## config.mk

```make
export PLATFORM = ihp-sg13g2
export DESIGN_NAME = wb_arbiter2_flat
export DESIGN_NICKNAME = d
export VERILOG_FILES = /design/src/rtl/wb_arbiter2_if.sv /design/src/rtl/wb_arbiter2.sv /design/src/flat_wrapper.sv
export SDC_FILE = /design/constraint.sdc
export NUM_CORES = 1
export LEC_CHECK = 0
export ABC_CLOCK_PERIOD_IN_PS = 1000
export BUFFER_PORTS_ARGS = -buffer_cell sg13g2_buf_4
export CORE_ASPECT_RATIO = 0.9
export CORE_MARGIN = 25
export CORE_UTILIZATION = 28
export CTS_CLUSTER_DIAMETER = 120
export DETAILED_ROUTE_END_ITERATION = 12
export PLACE_DENSITY = 0.8
export SLEW_MARGIN = 20
export SYNTH_ARGS = -nofsm -noshare
export SYNTH_HDL_FRONTEND = slang
export SYNTH_SLANG_ARGS = --single-unit
```

## constraint.sdc

```tcl
create_clock -name clk_bus -period 1 [get_ports clk_bus]
set_input_delay 0.1 -clock clk_bus [delete_from_list [all_inputs] [get_ports clk_bus]]
set_output_delay 0.1 -clock clk_bus [all_outputs]
set_load 0.01 [all_outputs]
```

## src/rtl/wb_arbiter2_if.sv

```systemverilog
// Wishbone classic bus bundle used for both master-side and slave-side
// connections of wb_arbiter2.
//   adr/dat_w/sel/we/cyc/stb : request fields, driven by the bus master
//   dat_r/ack/err/rty        : response fields, driven by the bus slave
// modport master : the side that issues requests
// modport slave  : the side that answers requests
interface wb_arbiter2_if;
  logic [31:0] adr;
  logic [31:0] dat_w;
  logic [31:0] dat_r;
  logic [3:0]  sel;
  logic        we;
  logic        cyc;
  logic        stb;
  logic        ack;
  logic        err;
  logic        rty;

  modport master (output adr, dat_w, sel, we, cyc, stb,
                  input  dat_r, ack, err, rty);
  modport slave  (input  adr, dat_w, sel, we, cyc, stb,
                  output dat_r, ack, err, rty);
endinterface

```

## src/rtl/wb_arbiter2.sv

```systemverilog
// Two-master Wishbone classic arbiter in front of the SRAM slave.
// m0 = instruction fetch, m1 = data memory. Grant is registered, the owner's
// request is muxed onto the slave port, responses go back to the owner only.
// A watchdog terminates an access that sees no response for TIMEOUT cycles.
// Ports:
//   clk_bus : bus clock, rising edge
//   rst_bus : asynchronous active-high reset
//   m0, m1  : master-facing ports (slave modport)
//   s       : slave-facing port (master modport)
module wb_arbiter2 #(
  parameter int unsigned TIMEOUT = 16  // legal 2..255
) (
  input  logic          clk_bus,
  input  logic          rst_bus,
  wb_arbiter2_if.slave  m0,
  wb_arbiter2_if.slave  m1,
  wb_arbiter2_if.master s
);
  localparam logic [7:0] TO = 8'(TIMEOUT);

  typedef enum logic [1:0] {IDLE, GNT0, GNT1} state_t;

  state_t     r_state, w_state_nxt;
  logic       r_last,  w_last_nxt;
  logic [7:0] r_wdog;
  logic       w_gnt0, w_gnt1, w_fire, w_wd_clr;

  assign w_gnt0 = (r_state == GNT0);
  assign w_gnt1 = (r_state == GNT1);
  assign w_fire = (w_gnt0 | w_gnt1) & (r_wdog == TO);

  // Next state: cycles are locked while the owner holds cyc; on release the
  // other requester takes over directly, with no IDLE bubble.
  always_comb begin
    w_state_nxt = r_state;
    w_last_nxt  = r_last;
    case (r_state)
      IDLE: begin
        if (m0.cyc && m1.cyc) w_state_nxt = r_last ? GNT0 : GNT1;
        else if (m0.cyc)      w_state_nxt = GNT0;
        else if (m1.cyc)      w_state_nxt = GNT1;
      end
      GNT0: if (!m0.cyc) begin
        w_last_nxt  = 1'b0;
        w_state_nxt = m1.cyc ? GNT1 : IDLE;
      end
      GNT1: if (!m1.cyc) begin
        w_last_nxt  = 1'b1;
        w_state_nxt = m0.cyc ? GNT0 : IDLE;
      end
      default: w_state_nxt = IDLE;
    endcase
  end

  // Slave port mux; everything is zero while nobody owns the bus.
  always_comb begin
    s.adr   = '0;
    s.dat_w = '0;
    s.sel   = '0;
    s.we    = 1'b0;
    s.cyc   = 1'b0;
    s.stb   = 1'b0;
    if (w_gnt0) begin
      s.adr   = m0.adr;
      s.dat_w = m0.dat_w;
      s.sel   = m0.sel;
      s.we    = m0.we;
      s.cyc   = m0.cyc;
      s.stb   = m0.cyc & m0.stb & ~w_fire;
    end else if (w_gnt1) begin
      s.adr   = m1.adr;
      s.dat_w = m1.dat_w;
      s.sel   = m1.sel;
      s.we    = m1.we;
      s.cyc   = m1.cyc;
      s.stb   = m1.cyc & m1.stb & ~w_fire;
    end
  end

  // Responses: read data is broadcast, handshakes reach the owner only.
  assign m0.dat_r = s.dat_r;
  assign m1.dat_r = s.dat_r;
  assign m0.ack   = w_gnt0 & s.ack;
  assign m0.rty   = w_gnt0 & s.rty;
  assign m0.err   = w_gnt0 & (s.err | w_fire);
  assign m1.ack   = w_gnt1 & s.ack;
  assign m1.rty   = w_gnt1 & s.rty;
  assign m1.err   = w_gnt1 & (s.err | w_fire);

  // Watchdog restarts on any response, idle strobe, grant change, or after
  // it has fired, so a retried access gets a fresh window.
  assign w_wd_clr = (w_state_nxt != r_state) | s.ack | s.err | s.rty |
                    ~s.stb | w_fire;

  always_ff @(posedge clk_bus or posedge rst_bus) begin
    if (rst_bus) begin
      r_state <= IDLE;
      r_last  <= 1'b1;  // m0 wins the first tie
      r_wdog  <= '0;
    end else begin
      r_state <= w_state_nxt;
      r_last  <= w_last_nxt;
      if (w_wd_clr)            r_wdog <= '0;
      else if (r_wdog != 8'hFF) r_wdog <= r_wdog + 8'd1;
    end
  end
endmodule
```

## src/flat_wrapper.sv

```systemverilog
// flat-port wrapper written by rule: the top's interface ports become plain ports
module wb_arbiter2_flat 
#(
  parameter int unsigned TIMEOUT = 16                 
)
  (clk_bus, rst_bus, m0_adr, m0_dat_w, m0_sel, m0_we, m0_cyc, m0_stb, m0_dat_r, m0_ack, m0_err, m0_rty, m1_adr, m1_dat_w, m1_sel, m1_we, m1_cyc, m1_stb, m1_dat_r, m1_ack, m1_err, m1_rty, s_adr, s_dat_w, s_sel, s_we, s_cyc, s_stb, s_dat_r, s_ack, s_err, s_rty);
  wb_arbiter2_if m0_i ();
  wb_arbiter2_if m1_i ();
  wb_arbiter2_if s_i ();
  input  logic clk_bus;
  input  logic rst_bus;
  input wire logic [$bits(m0_i.adr)-1:0] m0_adr;
  input wire logic [$bits(m0_i.dat_w)-1:0] m0_dat_w;
  input wire logic [$bits(m0_i.sel)-1:0] m0_sel;
  input wire logic [$bits(m0_i.we)-1:0] m0_we;
  input wire logic [$bits(m0_i.cyc)-1:0] m0_cyc;
  input wire logic [$bits(m0_i.stb)-1:0] m0_stb;
  output wire logic [$bits(m0_i.dat_r)-1:0] m0_dat_r;
  output wire logic [$bits(m0_i.ack)-1:0] m0_ack;
  output wire logic [$bits(m0_i.err)-1:0] m0_err;
  output wire logic [$bits(m0_i.rty)-1:0] m0_rty;
  input wire logic [$bits(m1_i.adr)-1:0] m1_adr;
  input wire logic [$bits(m1_i.dat_w)-1:0] m1_dat_w;
  input wire logic [$bits(m1_i.sel)-1:0] m1_sel;
  input wire logic [$bits(m1_i.we)-1:0] m1_we;
  input wire logic [$bits(m1_i.cyc)-1:0] m1_cyc;
  input wire logic [$bits(m1_i.stb)-1:0] m1_stb;
  output wire logic [$bits(m1_i.dat_r)-1:0] m1_dat_r;
  output wire logic [$bits(m1_i.ack)-1:0] m1_ack;
  output wire logic [$bits(m1_i.err)-1:0] m1_err;
  output wire logic [$bits(m1_i.rty)-1:0] m1_rty;
  output wire logic [$bits(s_i.adr)-1:0] s_adr;
  output wire logic [$bits(s_i.dat_w)-1:0] s_dat_w;
  output wire logic [$bits(s_i.sel)-1:0] s_sel;
  output wire logic [$bits(s_i.we)-1:0] s_we;
  output wire logic [$bits(s_i.cyc)-1:0] s_cyc;
  output wire logic [$bits(s_i.stb)-1:0] s_stb;
  input wire logic [$bits(s_i.dat_r)-1:0] s_dat_r;
  input wire logic [$bits(s_i.ack)-1:0] s_ack;
  input wire logic [$bits(s_i.err)-1:0] s_err;
  input wire logic [$bits(s_i.rty)-1:0] s_rty;
  assign m0_i.adr = m0_adr;
  assign m0_i.dat_w = m0_dat_w;
  assign m0_i.sel = m0_sel;
  assign m0_i.we = m0_we;
  assign m0_i.cyc = m0_cyc;
  assign m0_i.stb = m0_stb;
  assign m0_dat_r = m0_i.dat_r;
  assign m0_ack = m0_i.ack;
  assign m0_err = m0_i.err;
  assign m0_rty = m0_i.rty;
  assign m1_i.adr = m1_adr;
  assign m1_i.dat_w = m1_dat_w;
  assign m1_i.sel = m1_sel;
  assign m1_i.we = m1_we;
  assign m1_i.cyc = m1_cyc;
  assign m1_i.stb = m1_stb;
  assign m1_dat_r = m1_i.dat_r;
  assign m1_ack = m1_i.ack;
  assign m1_err = m1_i.err;
  assign m1_rty = m1_i.rty;
  assign s_adr = s_i.adr;
  assign s_dat_w = s_i.dat_w;
  assign s_sel = s_i.sel;
  assign s_we = s_i.we;
  assign s_cyc = s_i.cyc;
  assign s_stb = s_i.stb;
  assign s_i.dat_r = s_dat_r;
  assign s_i.ack = s_ack;
  assign s_i.err = s_err;
  assign s_i.rty = s_rty;
  wb_arbiter2 #(.TIMEOUT(TIMEOUT)) u_core (.clk_bus(clk_bus), .rst_bus(rst_bus), .m0(m0_i), .m1(m1_i), .s(s_i));
endmodule
```

==> results_dict.tcl <==
set metrics [dict create \
    rr_endpoint "u_core.r_wdog[2]$_DFFE_PP0P_" \
    maximum_level_of_the_cts_h_tree 1 \
    timing.final.max_slew_violations 0 \
    ir_drop_uv 8330 \
    antenna_left 0 \
    syn_area_mm2 0.00295 \
    final_core_utilization 0.701 \
    hold_ws_ns 0.0912 \
    number_of_max_fanout_violations_in_the_final_report 0 \
    postRouteWirelength_um 17700 \
    postSynthCellCount 301 \
    critical_path_required_ns 0.90 \
    vias 2681 \
    r2r_setup_slack_ns -0.02 \
    wl_per_cell_um 35.0 \
    outcome "finished, violations left" \
    hold_fails_final_rpt 0 \
    first_drt_pass_iteration_count 4 \
    synth_sequential_area_ratio 0.183 \
    max-cap-violations 0 \
    grt_first_pass_wirelength_um 23000 \
    cts.reportedPaths.clkPinSlew_ns 0.04 \
    fp.dieW_um 158 \
    cts_tree "done" \
    cts_made_buffers 3 \
    worst_slew_pin_slew_ns 0.171 \
    core_mm2 0.0102 \
    setup.worst_path.start_class "flip-flop" \
    worstPathArrival_ns 1.08 \
    timing.final.crit_share 1.18 \
    drtIter0Drc 202 \
    report.final.setup_viol 82 \
    cts_root_buf "sg13g2_buf_4" \
    boundaryPins 320 \
    io_buffer_count 223 \
    initial_core_utilization 0.290 \
    worstRegToRegCells 6 \
    viasPerCell 5.32 \
    detailed_place.area_mm2 0.00596 \
    worstSetupEndpoint "s_dat_w[13]" \
    groute.usage.overall 0.0942 \
    grt_overflow_total 0 \
    flow.area_growth_from_synthesis_pct 141 \
    std_cell_rows 25 \
    first_global_vias 2662 \
    path_class "flip-flop to primary output" \
    fin_worst_skew_ns 0.00303 \
    ys_types 27 \
    clock_tree.buffer_depth 2 \
    hp-class "input pin to flip-flop" \
    violations "setup timing" \
    synth_area_per_cell_um2 9.80 \
    max_freq_mhz 846 \
    clk_latency_ns 0.17 \
    detailed_place_hpwl_um 15100 \
    worst_slack_ns -0.181 \
    pin_count_of_the_biggest_net_entering_global_routing 9 \
    launching_point_of_the_worst_reg2reg_path "u_core.r_state[1]$_DFF_PP0_" \
    setup_repair_after_global_routing_missed_its_margin "true" \
    report.power.total_mw 4.03 \
    slew_headroom 0.932 \
    floorplan.die_area_mm2 0.0233 \
    crit_path_start "u_core.r_state[1]$_DFF_PP0_" \
    tapCellCount 0 \
    synth-seq-cells 11 \
    synth-warning-count 1 \
    gpl.final_weighted_congestion 0.661 \
    cts.sinks 11 \
    power.density_cell_area_mw_per_mm2 566 \
    total_leakage_power_nw 299 \
    crit_path_max_fanout 8 \
    crit_end_category "primary output" \
    floorplan.die.height_um 147 \
    net_count_of_the_mapped_netlist 480 \
    drc 0 \
    layout.cell_area.non_filler_mm2 0.00712 \
    antenna_cells 0 \
    grt_antenna_before_repair 0 \
    post_route_cells_drive_above_1_share 0.558 \
    final_net_count 684 \
    final_period_minus_worst_setup_slack_ns 1.18 \
]
## Yosys cell counts
cell type / number / share of area
sg13g2_inv_1: 75 / 0.14
sg13g2_nor2_1: 15 / 0.037
sg13g2_buf_1: 71 / 0.17
sg13g2_buf_4: 1 / 0.0049
sg13g2_nand3_1: 4 / 0.012
sg13g2_buf_2: 10 / 0.031
sg13g2_a21oi_1: 5 / 0.015
sg13g2_o21ai_1: 6 / 0.018
sg13g2_dfrbpq_1: 11 / 0.18
sg13g2_nor4_1: 1 / 0.0037
sg13g2_a22oi_1: 69 / 0.25
sg13g2_and4_1: 2 / 0.0099
sg13g2_or4_1: 1 / 0.0049
sg13g2_a21o_1: 1 / 0.0043
sg13g2_nand2b_1: 1 / 0.0031
sg13g2_buf_8: 1 / 0.0080
sg13g2_and2_1: 5 / 0.015
sg13g2_or2_1: 1 / 0.0031
sg13g2_nand4_1: 3 / 0.011
sg13g2_nor3_2: 3 / 0.017
sg13g2_or2_2: 1 / 0.0037
sg13g2_nor2b_1: 5 / 0.015
sg13g2_nor3_1: 2 / 0.0062
sg13g2_nand3b_1: 1 / 0.0043
sg13g2_mux2_1: 1 / 0.0062
sg13g2_xor2_1: 1 / 0.0049
sg13g2_nand2_1: 4 / 0.0099
## cell usage in the layout, fill, tap and decap left out, types with 2 or more instances in the layout
master	netlist	final
sg13g2_inv_1	75	72
sg13g2_dfrbpq_2	0	2
sg13g2_nor2b_1	5	5
sg13g2_nor2_2	0	6
sg13g2_nand2_1	4	4
sg13g2_buf_4	1	189
sg13g2_nand4_1	3	3
sg13g2_and2_1	5	4
sg13g2_buf_8	1	57
sg13g2_inv_2	0	4
sg13g2_a21oi_1	5	4
sg13g2_nand3_1	4	4
sg13g2_and4_1	2	2
sg13g2_buf_16	0	10
sg13g2_buf_2	10	6
sg13g2_buf_1	71	23
sg13g2_a22oi_1	69	69
sg13g2_nor3_2	3	4
sg13g2_o21ai_1	6	6
sg13g2_dfrbpq_1	11	9
sg13g2_nor2_1	15	9
## flip-flops by register name (all words and copies together) (netlist names)
register	flops
u_core.r_wdog	8
u_core.r_state	2
u_core.r_last	1
## report_power, final
| group | switching (mW) | total, mW | internal [mW] |
|---|---|---|---|
| clock | 0.0915 | 0.205 | 0.113 |
| sequential | 0.0258 | 0.673 | 0.647 |
| combinational | 1.14 | 3.15 | 2.01 |
## kinds of logic after synthesis
kind of cell | Yosys count | share of synthesized area
simple gates | 49 | 0.156
buf+inv | 158 | 0.357
xor+xnor | 1 | 0.00493
compound gates | 81 | 0.292
flops | 11 | 0.183
mux | 1 | 0.00616
## cell type report
cell class	count	area, um2
Timing Repair Buffer	282	4720
Fill cell	468	3040
Multi-Input combinational cell	132	1390
Sequential cell	11	543
Inverter	75	415
Clock buffer	3	43.5
Clock inverter	1	5.44
## per-stage QoR
step | worst slack, ns | instances | TNS [ns]
floorplan | 0.0393 | 301 | 0
global placement | 0.00580 | 482 | 0
detailed placement | -0.0671 | 482 | -1.38
global route | -0.241 | 504 | -12.99
CTS | -0.123 | 495 | -6.06
finish | -0.181 | 504 | -7.65
## per-layer routing
layer   global-route usage  vias to the layer above  routed length, um  part of all wire
Metal5                   0                        -                 76            0.0043
Metal2               0.240                     1237               9830              0.56
Metal3               0.144                       95               7310              0.41
Metal4             0.00310                        6                434             0.025
Metal1                   -                     1343                  -                 -
## repair_timing
| action | in CTS | in global routing |
|---|---|---|
| setup endpoints to repair | 79 | 84 |
| hold buffers | 0 | 0 |
| endpoints found under the hold margin | 0 | 0 |
| pin swaps | 23 | 41 |
| setup buffers | 9 | 11 |
| gates resized for setup | 59 | 55 |
## worst min path at each step
stage	depth (start not counted)	start	end	slack, ns
floorplan	1	m0_cyc	u_core.r_state[0]$_DFF_PP0_	0.19
finish	2	m0_cyc	u_core.r_state[0]$_DFF_PP0_	0.09
detailed placement	0	s_dat_r[27]	m0_dat_r[27]	0.20
global placement	0	s_dat_r[27]	m0_dat_r[27]	0.20
CTS	2	m0_cyc	u_core.r_state[0]$_DFF_PP0_	0.09
global route	2	m0_cyc	u_core.r_state[0]$_DFF_PP0_	0.09
## worst max-delay path, cell delays in order (launching register included)
cell and delay, ns:
sg13g2_dfrbpq_2 0.22, sg13g2_buf_1 0.08, sg13g2_nor2_2 0.08, sg13g2_buf_8 0.12
sg13g2_buf_16 0.08, sg13g2_buf_1 0.09, sg13g2_a22oi_1 0.08, sg13g2_inv_1 0.07
sg13g2_buf_8 0.09
Note: power is estimated with default switching activity, not from simulation.
